===== config.mk =====
export PLATFORM = asap7
export DESIGN_NAME = mux8_rr_arbiter
export DESIGN_NICKNAME = d
export VERILOG_FILES = /design/src/rtl/mux8_rr_arbiter.sv
export SDC_FILE = /design/constraint.sdc
export NUM_CORES = 1
export LEC_CHECK = 0
export ABC_AREA = 1
export BUFFER_PORTS_ARGS = -buffer_cell BUFx2_ASAP7_75t_R
export CAP_MARGIN = 25
export CORE_MARGIN = 2.5
export CORE_UTILIZATION = 30
export CORNER = BC
export CTS_BUF_LIST = BUFx8_ASAP7_75t_R
export DETAILED_ROUTE_END_ITERATION = 12
export PLACE_DENSITY = 0.6
export SLEW_MARGIN = 5
export SYNTH_ARGS = -nofsm -noshare
export SYNTH_HDL_FRONTEND = slang
export SYNTH_SLANG_ARGS = --single-unit

===== constraint.sdc =====
# times in ps, capacitances in fF
create_clock -name clk -period 280 [get_ports clk]
set_input_delay 56 -clock clk [delete_from_list [all_inputs] [get_ports clk]]
set_output_delay 56 -clock clk [all_outputs]
set_load 2 [all_outputs]

===== src/rtl/mux8_rr_arbiter.sv =====
// mux8_rr_arbiter: eight-way round-robin arbiter driving an 8:1 bit mux.
// A requester keeps the grant for as long as it holds its req bit. When it
// drops req, the search for the next owner starts just past the old owner.
// Optional feature: define MUX8_ARB_TIMEOUT_EN to cap a tenure at HOLD_MAX
// GRANT cycles. On timeout the owner is released, the search runs as usual
// (the owner itself comes last), and preempt pulses for one cycle.
//
// Ports:
//   clk         rising-edge clock
//   reset       asynchronous, active-high reset
//   req[7:0]    request per requester (bit i = requester i)
//   din[7:0]    one data bit per requester
//   gnt[7:0]    registered one-hot grant, zero when there is no owner
//   sel0..sel2  registered binary owner index (sel0 = LSB), held while idle
//   busy        registered, high while a requester owns the mux
//   out         din[{sel2,sel1,sel0}] while busy, else 0 (combinational)
//   preempt     registered one-cycle pulse on a timeout release
module mux8_rr_arbiter #(
    parameter int unsigned HOLD_MAX = 16
) (
    input  logic       clk,
    input  logic       reset,
    input  logic [7:0] req,
    input  logic [7:0] din,
    output logic [7:0] gnt,
    output logic       sel0,
    output logic       sel1,
    output logic       sel2,
    output logic       busy,
    output logic       out,
    output logic       preempt
);

    localparam int unsigned N_REQ = 8;
    localparam int unsigned IDX_W = 3;
    localparam int unsigned CNT_W = 8;

    typedef enum logic {
        IDLE  = 1'b0,
        GRANT = 1'b1
    } state_t;

    // Reject out-of-range hold limits at elaboration time.
    if (HOLD_MAX < 1 || HOLD_MAX > 255) begin : g_hold_range
        $error("mux8_rr_arbiter: HOLD_MAX must be in 1..255");
    end

    state_t             state, state_d;
    logic [IDX_W-1:0]   last, last_d;
    logic [IDX_W-1:0]   owner, owner_d;
    logic [IDX_W-1:0]   sel, sel_d;
    logic [N_REQ-1:0]   gnt_d;
    logic               busy_d;
    logic               preempt_d;
    logic               timeout;
    logic               load;
    logic [IDX_W-1:0]   base;
    logic [IDX_W:0]     pick;

`ifdef MUX8_ARB_TIMEOUT_EN
    logic [CNT_W-1:0]   hold_cnt, hold_cnt_d;
    assign timeout = (hold_cnt == CNT_W'(HOLD_MAX - 1));
`else
    assign timeout = 1'b0;
`endif

    // First set req bit after base, wrapping; base itself is checked last.
    function automatic logic [IDX_W:0] rr_pick(input logic [N_REQ-1:0] r,
                                               input logic [IDX_W-1:0] b);
        logic [IDX_W:0]   res;
        logic [IDX_W-1:0] idx;
        res = '0;
        // Walk from the farthest offset down so the nearest hit wins.
        for (int k = N_REQ; k >= 1; k--) begin
            idx = IDX_W'(b + IDX_W'(k));
            if (r[idx]) res = {1'b1, idx};
        end
        return res;
    endfunction

    // An owner hands off relative to itself; an idle arbiter uses last.
    assign base = (state == GRANT) ? owner : last;
    assign pick = rr_pick(req, base);

    // Next-state and registered-output logic.
    always_comb begin
        state_d   = state;
        last_d    = last;
        owner_d   = owner;
        sel_d     = sel;
        gnt_d     = gnt;
        busy_d    = busy;
        preempt_d = 1'b0;
        load      = 1'b0;
`ifdef MUX8_ARB_TIMEOUT_EN
        hold_cnt_d = hold_cnt;
`endif
        unique case (state)
            IDLE: begin
                if (pick[IDX_W]) load = 1'b1;
            end
            GRANT: begin
                if (req[owner] && !timeout) begin
`ifdef MUX8_ARB_TIMEOUT_EN
                    hold_cnt_d = hold_cnt + CNT_W'(1);
`endif
                end else begin
                    last_d = owner;
`ifdef MUX8_ARB_TIMEOUT_EN
                    // Still requesting here means the tenure timed out.
                    preempt_d = req[owner];
`endif
                    if (pick[IDX_W]) begin
                        load = 1'b1;
                    end else begin
                        state_d = IDLE;
                        gnt_d   = '0;
                        busy_d  = 1'b0;
                    end
                end
            end
        endcase
        if (load) begin
            state_d = GRANT;
            owner_d = pick[IDX_W-1:0];
            sel_d   = pick[IDX_W-1:0];
            gnt_d   = N_REQ'(1) << pick[IDX_W-1:0];
            busy_d  = 1'b1;
`ifdef MUX8_ARB_TIMEOUT_EN
            hold_cnt_d = '0;
`endif
        end
    end

    // State and output registers.
    always_ff @(posedge clk or posedge reset) begin
        if (reset) begin
            state   <= IDLE;
            last    <= IDX_W'(N_REQ - 1);
            owner   <= '0;
            sel     <= '0;
            gnt     <= '0;
            busy    <= 1'b0;
            preempt <= 1'b0;
        end else begin
            state   <= state_d;
            last    <= last_d;
            owner   <= owner_d;
            sel     <= sel_d;
            gnt     <= gnt_d;
            busy    <= busy_d;
            preempt <= preempt_d;
        end
    end

`ifdef MUX8_ARB_TIMEOUT_EN
    // Tenure counter: cleared on each new grant.
    always_ff @(posedge clk or posedge reset) begin
        if (reset) hold_cnt <= '0;
        else       hold_cnt <= hold_cnt_d;
    end
`endif

    assign sel0 = sel[0];
    assign sel1 = sel[1];
    assign sel2 = sel[2];
    assign out  = busy ? din[sel] : 1'b0;

endmodule

==> flow_summary.toml, run 1 <==
[placed_design]
port-buffer-count = 30
post-place-ws_ps = -10.69
detailedPlacementHpwl_um = 666.8
gp_routability_congestion = 0.5548

[finish]
final_layout_size_suffix_gt1_share_pct = 46.10
layout-area-overhead-vs-synth_pct = 41.11
nFillCells = 552
most_common_library_cell_in_the_layout_ignoring_fill_and_taps = "BUFx3"
final_cell_mix = "BUFx3, OAI21x1, NAND2x1"
n_antenna_cell = 0
ff_latch_area_um2 = 6.065
num-nets-final = 429
multi_input_area_um2 = 23.71

[timing]
worst_slack_ps = -8.741
finalCriticalPeriod_ps = 288.7
worst_slew_pin_slew_ps = 100.3
setup_skew_after_layout_ps = 1.004
timing_max_transition_violations_final = 0
holdWs_ps = 44.92
post-route-period-util_pct = 103.1
timing.setup.tns_ps = -68.17
hold_violations = 0
achievable-frequency_mhz = 3463
timing.final.setup_violations = 11
worst_slew_margin_rel_pct = 68.66
grt_setup_unrepaired = "yes"

[cts]
cts_made_buffers = 3
cts.hold.buffers_added = 0
clock_sinks = 16
root_buffer = "BUFx8"
h-tree-depth = 1
worst_setup_hold_path_clk_slew_ps = 10
tritoncts = "built"
worstSkewPairLatency_ps = 33
cts_max_path_buffers = 2

[synthesis]
netlist-cell-type-count = 30
syn_area_per_cell_um2 = 0.1160
netlist.top_cell.by_area = "OAI21x1"
complex_gate_fraction_of_the_synthesized_area_pct = 37.98
synth_comb_area_leader = "compound AO/OA/AOI/OAI gates"
synth_fa_ha_area_share_pct = 0
postSynthRegisterBits = 16
mappedNetlistArea_um2 = 32.70
post-synth-top-area-fraction_pct = 19.62
synth-simple-area-share_pct = 30.41
ys.warnings.count = 1
synth-xor-area-share_pct = 2.942
syn_inst = 282
synth.yosys.seq_area_share_pct = 18.55
synth.area.top_cells = "OAI21x1, DFFASRHQNx1, AOI21x1"

[grt]
vias_in_the_first_global_route = 2682
grt.total_usage_pct = 3.912
global_route.overflow_total = 0
grt_first_pass_wirelength_mm = 1.271
grt_start_max_net_pins = 17

[critical_path]
r2r_start = "state"
critical_path_class = "flip-flop to flip-flop"
worstReg2RegEnd = "gnt[2]"
critPathCaptureType = "flip-flop"
worst-r2r-setup-slack_ps = -9
crit_path_top_delay_cell = "DFFASRHQNx1"
worst-endpoint-required_ps = 299
worstRegToRegCells = 16
cp_max_fo = 6
timing.critical_path.arrival_ps = 308
timing.critical_path.buf_inv = 4
start_kind = "flip-flop"
path_cells = "BUFx6f, INVx8, NAND2x2, NAND2x2, XNOR2x2, BUFx3, NAND2x1, AOI21x1, NOR2x1, BUFx3, NAND3x1, AOI21x1, OAI21x1, AOI21x1, OAI21x1, OAI21x1"
cpLargestDelayFamily = "compound AO/OA/AOI/OAI gates"
critPathMaxStageDelay_ps = 42

[drt]
finalWirelength_um = 758
wirelength_m2_um = 288
wl_m3_um = 399
detailedRoute.firstIterationViolations = 41
routed_wire_length_per_instance_um = 1.566
routed-via-count = 2741
wl_m4_um = 34
route.antenna.remaining_nets = 0
drt_pass1_iterations = 3
drc = 0
vias_per_cell = 5.663

[floorplan]
area_enclosed_by_the_die_boundary_um2 = 238.4
io_pins = 32
core_area_um2 = 103.6
chipWidth_um = 15.44
placement_rows = 37
initial_core_util_pct = 31.57
die_h_um = 15.44

[job]
max_cap_violations = 0

[status]
run_status = "finished with violations"
failed_checks = "setup timing"

[hold_path]
timing.hold.worst.class = "input port to asynchronous set/reset pin"
Yosys cell counts:
cell,number
BUFx12f,1
AND4x1,1
AND2x4,1
NOR2x1,27
BUFx6f,2
AO21x1,10
DFFASRHQNx1,16
AO21x2,2
BUFx3,2
INVx5,1
AND5x1,1
TIELOx1,1
AND2x2,3
XOR2x2,4
NAND3x2,1
TIEHIx1,1
BUFx2,2
OAI21x1,55
AO32x1,1
INVx3,1
NAND2x2,11
OA21x2,14
XNOR2x2,2
INVx8,1
NAND3x1,1
AOI21x1,29
NOR2x2,12
INVx1,33
NAND2x1,36
INVx2,10
kinds of logic (layout without fill, tap and decap cells):
group,Yosys count,in the layout
buffers and inverters,53,165
XOR/XNOR,6,6
AO/OA/AOI/OAI,111,111
AND/OR/NAND/NOR,94,95
flip-flops,16,16
other,2,17
state kept, by name, indices dropped and copies added (netlist names):
name / flops
busy: 1
gnt: 8
last: 3
owner: 3
state: 1
worst max-delay path by stage:
stage	startpoint	cells after the start	to
floorplan	state	16	gnt[0]
global route	state	16	gnt[7]
global placement	state	16	gnt[3]
finish	state	16	gnt[2]
detailed placement	state	16	gnt[7]
CTS	state	16	gnt[7]
per-stage QoR:
stage / cell area, µm² / cells / utilization, %
floorplan: 33.36 / 297 / -
global placement: 43.10 / 460 / 41.61
detailed placement: 43.10 / 460 / 41.61
CTS: 45.53 / 477 / 43.96
global route: 46.15 / 484 / 44.55
finish: 46.15 / 484 / 44.55
layer usage:
metal | vias up | share of wire (%) | GRT usage, %
M5 | 0 | 4.5 | 1.201
M6 | 0 | 0 | 0
M4 | 29 | 4.5 | 0.7604
M7 | - | 0 | 0
M1 | 1149 | - | -
M3 | 80 | 53 | 8.363
M2 | 1483 | 38 | 8.427
repair_timing:
action | 4_1_cts | 5_1_grt
cloned | 1 | 1
setup buffers | 13 | 6
setup endpoints to repair | 12 | 13
gates resized for setup | 10 | 1
pin swaps | 25 | 15
area by class of cell:
type	count	area share (%)
tap	74	4.676
multi-input combinational	212	51.37
tie	17	1.611
inverter	46	5.213
clock buffer	4	1.517
timing repair buffer	115	22.46
sequential	16	13.14
Power of run 1 is not shown: default switching activity piles up to over one toggle a cycle in this logic, so the estimate is an artifact.
==> inputs of run 2 (changes only) <==
--- a/config.mk
+++ b/config.mk
@@ -5,7 +5,6 @@
 export SDC_FILE = /design/constraint.sdc
 export NUM_CORES = 1
 export LEC_CHECK = 0
-export ABC_AREA = 1
 export BUFFER_PORTS_ARGS = -buffer_cell BUFx2_ASAP7_75t_R
 export CAP_MARGIN = 25
 export CORE_MARGIN = 2.5
==> run 2 against run 1 <==
The run still ends with setup timing unresolved. Via count increased by 8.0%. Largest cell class unchanged. Non-clock buffer count decreased by 12. Count of clock-buffer cells in the layout unchanged. Cell area decreased by 8.3%. Utilization decreased by 3.1 points.
==> flow_summary.toml, run 2 <==
[finish]
fin_area_um2 = 42.30
final_cell_mix = "BUFx3, BUFx2, OA211x2"
layout-area-overhead-vs-synth_pct = 33.93
final_layout_size_suffix_gt1_share_pct = 52.57
largest_registers = "gnt (8), last (3), owner (3)"
largest_register_ffs = 8
num-nets-final = 388
n_antenna_cell = 0
max_flop_register = "gnt"
most_common_library_cell_in_the_layout_ignoring_fill_and_taps = "BUFx3"

[critical_path]
worstSetupPathDepth = 12
cp_endpoint = "gnt[7]"
timing.critical_path.from = "state"
r2r_start = "state"
cpLargestDelayFamily = "compound AO/OA/AOI/OAI gates"
worstReg2RegEnd = "gnt[7]"
critPathMaxStageDelay_ps = 45
worstRegToRegCells = 12
critPathCaptureType = "flip-flop"
worst-endpoint-required_ps = 310
timing.critical_path.buf_inv = 2
worst-r2r-setup-slack_ps = -24
timing.critical_path.arrival_ps = 334
crit_path_top_delay_cell = "DFFASRHQNx1"
path_cells = "BUFx6f, NAND2x2, OAI21x1, BUFx3, AO211x2, OA211x2, OR3x1, OR4x1, OA211x2, OA21x2, OA21x2, AO32x1"
critical_path_class = "flip-flop to flip-flop"
start_kind = "flip-flop"
cp_max_fo = 6

[drt]
drt_pass1_iterations = 3
finalWirelength_um = 840
vias_per_cell = 6.684
routed-via-count = 2961
detailedRoute.firstIterationViolations = 53
route.antenna.remaining_nets = 0
drc = 0
routed_wire_length_per_instance_um = 1.896

[grt]
global_route.overflow_total = 0
grt_first_pass_wirelength_mm = 1.314
grt_start_max_net_pins = 22
grt.total_usage_pct = 4.274
vias_in_the_first_global_route = 2674

[synthesis]
post_synth_most_frequent_cells = "OA211x2, INVx1, AO21x1"
synth-xor-area-share_pct = 1.016
synth_fa_ha_area_share_pct = 0
synth_comb_area_leader = "compound AO/OA/AOI/OAI gates"
ys.warnings.count = 1
post-synth-top-area-fraction_pct = 19.21
synthFlopType = "DFFASRHQNx1"
synth-simple-area-share_pct = 27.79
netlist-cell-type-count = 35
complex_gate_fraction_of_the_synthesized_area_pct = 40.86
synth.yosys.seq_area_share_pct = 19.21
postSynthRegisterBits = 16
mappedNetlistArea_um2 = 31.58
synth.area.top_cells = "DFFASRHQNx1, OA211x2, OA21x2"
netlist.top_cell.by_area = "DFFASRHQNx1"
syn_area_per_cell_um2 = 0.1157
yosysMostFrequentCell = "OA211x2"
postSynth.asyncResetShare_pct = 100.0
syn_inst = 273

[placed_design]
detailedPlacementHpwl_um = 693
gp_routability_congestion = 0.5568
port-buffer-count = 30
post_dp_cell_area_um2 = 40.97

[cts]
cts_made_buffers = 3
cts.hold.buffers_added = 0
clock_sinks = 16
cts_max_path_buffers = 2
root_buffer = "BUFx8"
worst_setup_hold_path_clk_slew_ps = 11
h-tree-depth = 1
worstSkewPairLatency_ps = 34
tritoncts = "built"

[timing]
setup_skew_after_layout_ps = 1.430
timing.setup.tns_ps = -236.1
achievable-frequency_mhz = 3285
timing_max_transition_violations_final = 0
holdWs_ps = 45.88
worst_slack_ps = -24.37
finalCriticalPeriod_ps = 304.4
post-route-period-util_pct = 108.7
worst_slew_pin_slew_ps = 106.7
grt_setup_unrepaired = "yes"
worst_slew_margin_rel_pct = 66.67
timing.final.setup_violations = 11
hold_violations = 0

[floorplan]
die_h_um = 15.26
initial_core_util_pct = 30.97
chipWidth_um = 15.26
placement_rows = 37
area_enclosed_by_the_die_boundary_um2 = 232.9
core_area_um2 = 102.0
io_pins = 32

[pwr]
peakVddDrop_mv = 10.52
power.leakage_nw = 25.81
total_power_mw = 1.862
p_per_area_nw_per_um2 = 44010

[hold_path]
timing.hold.worst.class = "input port to asynchronous set/reset pin"

[job]
max_cap_violations = 0

[status]
failed_checks = "setup timing"
run_status = "finished with violations"
==> run 2: changes by cell type in the layout (fill, tap and decap cells not counted), sizes merged, moves of 12 or more <==
cell and delta:
OAI21 -48, NOR2 -37, NAND2 -26, OA211 +26, INV -21, AOI21 -20
AND2 +13, OR4 +13, BUF -12
==> run 2: where the power goes <==
part           internal, mW  leakage (nW)  switching (mW)  total (mW)
Sequential            0.123          1.80          0.0219       0.145
Clock                0.0644         0.609          0.0308      0.0952
Combinational         0.853          23.4           0.769        1.62
==> run 2: layout make-up <==
cell class / count / area [µm²]
Clock buffer: 4 / 0.6998
Tie cell: 17 / 0.7436
Inverter: 25 / 1.137
Fill cell: 545 / 59.66
Sequential cell: 16 / 6.065
Tap cell: 74 / 2.158
Multi-Input combinational cell: 204 / 22.34
Timing Repair Buffer: 103 / 9.156
==> run 2: worst min-delay path by stage <==
stage | start | end | slack, ps | depth (start not counted)
after floorplan | last[2] | last[2] | 38 | 1
after global placement | gnt[0] | gnt[0] | 47 | 2
after detailed placement | gnt[0] | gnt[0] | 47 | 2
after CTS | reset | owner[1] | 46 | 2
after global routing | reset | owner[1] | 48 | 2
final | reset | owner[2] | 46 | 2
==> run 2: cell families after synthesis <==
kind of cell,Yosys count
AO/OA/AOI/OAI,109
XOR/XNOR,2
buffers and inverters,51
flip-flops,16
other,2
AND/OR/NAND/NOR,93
==> run 2: layer usage <==
metal | up-vias | wire, µm | share of wire, % | global-route usage, %
M4 | 25 | 74 | 8.8 | 1.534
M3 | 152 | 405 | 48 | 8.531
M5 | 0 | 28 | 3.3 | 0.8853
M7 | - | 0 | 0 | 0
M2 | 1606 | 331 | 39 | 9.669
M1 | 1178 | - | - | -
M6 | 0 | 0 | 0 | 0
==> run 2: through the flow <==
step | setup WS [ps] | util (%) | instances
6_report | -24.37 | 41.48 | 443
5_1_grt | -31.21 | 41.48 | 443
4_1_cts | -21.65 | 41.31 | 441
3_5_place_dp | -22.26 | 40.18 | 432
3_3_place_gp | -19.56 | 40.18 | 432
2_1_floorplan | -8.286 | - | 288
==> run 2: timing repair <==
action                     4_1_cts  5_1_grt
resized for setup                1        1
setup endpoints to repair       11       12
cloned                           0        2
setup buffers                    5        0
pin swaps                        0       13
No activity file was read; power rests on OpenSTA's default activity.
==> inputs of run 3 (changes only) <==
--- a/config.mk
+++ b/config.mk
@@ -8,11 +8,11 @@
 export BUFFER_PORTS_ARGS = -buffer_cell BUFx2_ASAP7_75t_R
 export CAP_MARGIN = 25
 export CORE_MARGIN = 2.5
-export CORE_UTILIZATION = 30
+export CORE_UTILIZATION = 45
 export CORNER = BC
 export CTS_BUF_LIST = BUFx8_ASAP7_75t_R
 export DETAILED_ROUTE_END_ITERATION = 12
-export PLACE_DENSITY = 0.6
+export PLACE_DENSITY = 0.79
 export SLEW_MARGIN = 5
 export SYNTH_ARGS = -nofsm -noshare
 export SYNTH_HDL_FRONTEND = slang
==> run 3 against run 2 <==
The run still ends with setup timing unresolved. Critical path depth is the same. Cell area fell by 1.4%. Hold slack better by 0.73 ps. Flip-flop and latch count unchanged. Final cell count down 3.6%. Global-route usage rose by 1.2 points. Wire length is 3.1% higher. Highest routed layer unchanged.
==> flow_summary.toml, run 3 (synthesis gave the netlist of run 2 again) <==
[status]
run_status = "finished with violations"
failed_checks = "setup timing"

[floorplan]
chipWidth_um = 13.38
io_pins = 32
placement_rows = 30
area_enclosed_by_the_die_boundary_um2 = 178.9
die_h_um = 13.38
initial_core_util_pct = 46.88
core_area_um2 = 67.36

[placed_design]
detailedPlacementHpwl_um = 660.2
post-place-ws_ps = -23.42
port-buffer-count = 30
post_dp_cell_area_um2 = 39.83
gp_routability_congestion = 0.5472

[critical_path]
path_cells = "BUFx2, INVx1, AO21x2, BUFx6f, AND4x1, OR4x1, OR3x2, OA21x2, OAI21x1, OA211x2, AO211x2, AO32x1"
worst-endpoint-required_ps = 300
critPathMaxStageDelay_ps = 46
crit_path_top_delay_cell = "DFFASRHQNx1"
timing.critical_path.buf_inv = 3
critPathCaptureType = "flip-flop"
cp_max_fo = 13
timing.critical_path.arrival_ps = 328
critical_path_class = "flip-flop to flip-flop"
cpLargestDelayFamily = "compound AO/OA/AOI/OAI gates"
start_kind = "flip-flop"

[cts]
cts_max_path_buffers = 2
root_buffer = "BUFx8"
h-tree-depth = 1
tritoncts = "built"
cts.hold.buffers_added = 0
worst_setup_hold_path_clk_slew_ps = 11
cts_made_buffers = 3
worstSkewPairLatency_ps = 34
clock_sinks = 16

[grt]
grt.total_usage_pct = 5.509
grt_first_pass_wirelength_mm = 1.333
global_route.overflow_total = 0
vias_in_the_first_global_route = 2759
grt_start_max_net_pins = 20

[timing]
timing_max_transition_violations_final = 0
worst_slew_pin_slew_ps = 105.9
grt_setup_unrepaired = "yes"
worst_slew_margin_rel_pct = 66.90
timing.final.setup_violations = 12
worst_slack_ps = -28.67
hold_violations = 0
finalCriticalPeriod_ps = 308.7
timing.setup.tns_ps = -301.1
achievable-frequency_mhz = 3240
post-route-period-util_pct = 110.2
setup_skew_after_layout_ps = 1.553

[drt]
wirelength_m2_um = 299
wl_m3_um = 446
detailedRoute.firstIterationViolations = 92
routed-via-count = 3095
drc = 0
routed_wire_length_per_instance_um = 2.028
finalWirelength_um = 866
wl_m4_um = 92
drt_pass1_iterations = 4
vias_per_cell = 7.248
route.antenna.remaining_nets = 0

[finish]
layout-area-overhead-vs-synth_pct = 32.04
num-nets-final = 386
largest_register_ffs = 8
most_common_library_cell_in_the_layout_ignoring_fill_and_taps = "BUFx3"
max_flop_register = "gnt"
nFillCells = 359
fin_area_um2 = 41.70
n_antenna_cell = 0
largest_registers = "gnt (8), last (3), owner (3)"
final_layout_size_suffix_gt1_share_pct = 52.59
final_cell_mix = "BUFx3, BUFx2, OA211x2"

[pwr]
peakVddDrop_mv = 8.843
power.share.clock_pct = 5.1
netSwitchingFraction_pct = 44.58
net-switching-power_mw = 0.8273
power_frac_comb_pct = 87.1
p_int_mw = 1.028
sequentialPowerShare_pct = 7.8
power.leakage_nw = 25.71
p_per_area_nw_per_um2 = 44500

[job]
max_cap_violations = 0

[hold_path]
timing.hold.worst.class = "flip-flop to flip-flop"
## run 3: stage by stage
| stage | utilization (%) | cells | total power, mW | hold slack [ps] |
|---|---|---|---|---|
| 2_1_floorplan | - | 288 | 1.354 | 37.83 |
| 3_3_place_gp | 59.13 | 411 | 1.694 | 46.17 |
| 3_5_place_dp | 59.13 | 411 | 1.713 | 46.62 |
| 4_1_cts | 61.30 | 423 | 1.832 | 46.90 |
| 5_1_grt | 61.90 | 427 | 1.914 | 48.13 |
| 6_report | 61.90 | 427 | 1.856 | 46.62 |
## run 3: power groups by stage
stage	combinational (mW)	sequential (mW)	clock, mW
after floorplan	1.21	0.145	0
after global placement	1.55	0.146	0
after detailed placement	1.57	0.146	0
after CTS	1.59	0.145	0.0946
after global routing	1.67	0.146	0.0983
final	1.62	0.145	0.0945
## run 3: cell type report
class	count	area, µm²	area share (%)
inverter	25	1.137	2.727
sequential	16	6.065	14.55
tie	17	0.7436	1.783
tap	60	1.750	4.196
clock buffer	4	0.6998	1.678
timing repair buffer	100	8.850	21.22
multi-input combinational	205	22.45	53.85
## run 3: path summary, 6_finish.rpt
kind / cells past startpoint / slack (ps) / to / start
max: 12 / -29 / gnt[3] / state
min: 2 / 47 / gnt[5] / gnt[5]
max reg2reg: 12 / -29 / gnt[3] / state
min reg2reg: 2 / 47 / gnt[5] / gnt[5]
max in group asynchronous: 2 / 189 / last[0] / reset
min in group asynchronous: 2 / 47 / gnt[3] / reset
## run 3: what timing repair did
action / CTS / global route
setup endpoints to repair: 12 / 12
gates resized for setup: 2 / 2
hold endpoints to repair: 0 / 0
setup buffers: 7 / 2
gates cloned: 1 / 2
pin swaps: 2 / 4
## run 3: routing by layer
metal / global-route usage (%) / vias to the layer above / part of all wire (%)
M1: - / 1176 / -
M2: 12.08 / 1665 / 35
M4: 1.811 / 38 / 11
M7: 0 / - / 0
M5: 0.9901 / 0 / 3.1
M3: 11.55 / 216 / 52
M6: 0 / 0 / 0
## run 3: worst reg2reg max path, delay by kind of cell (launching register included)
kind	cells	stage delay [ps]
AND/OR/NAND/NOR	3	76
flip-flops	1	46
AO/OA/AOI/OAI	6	119
buffers and inverters	3	53
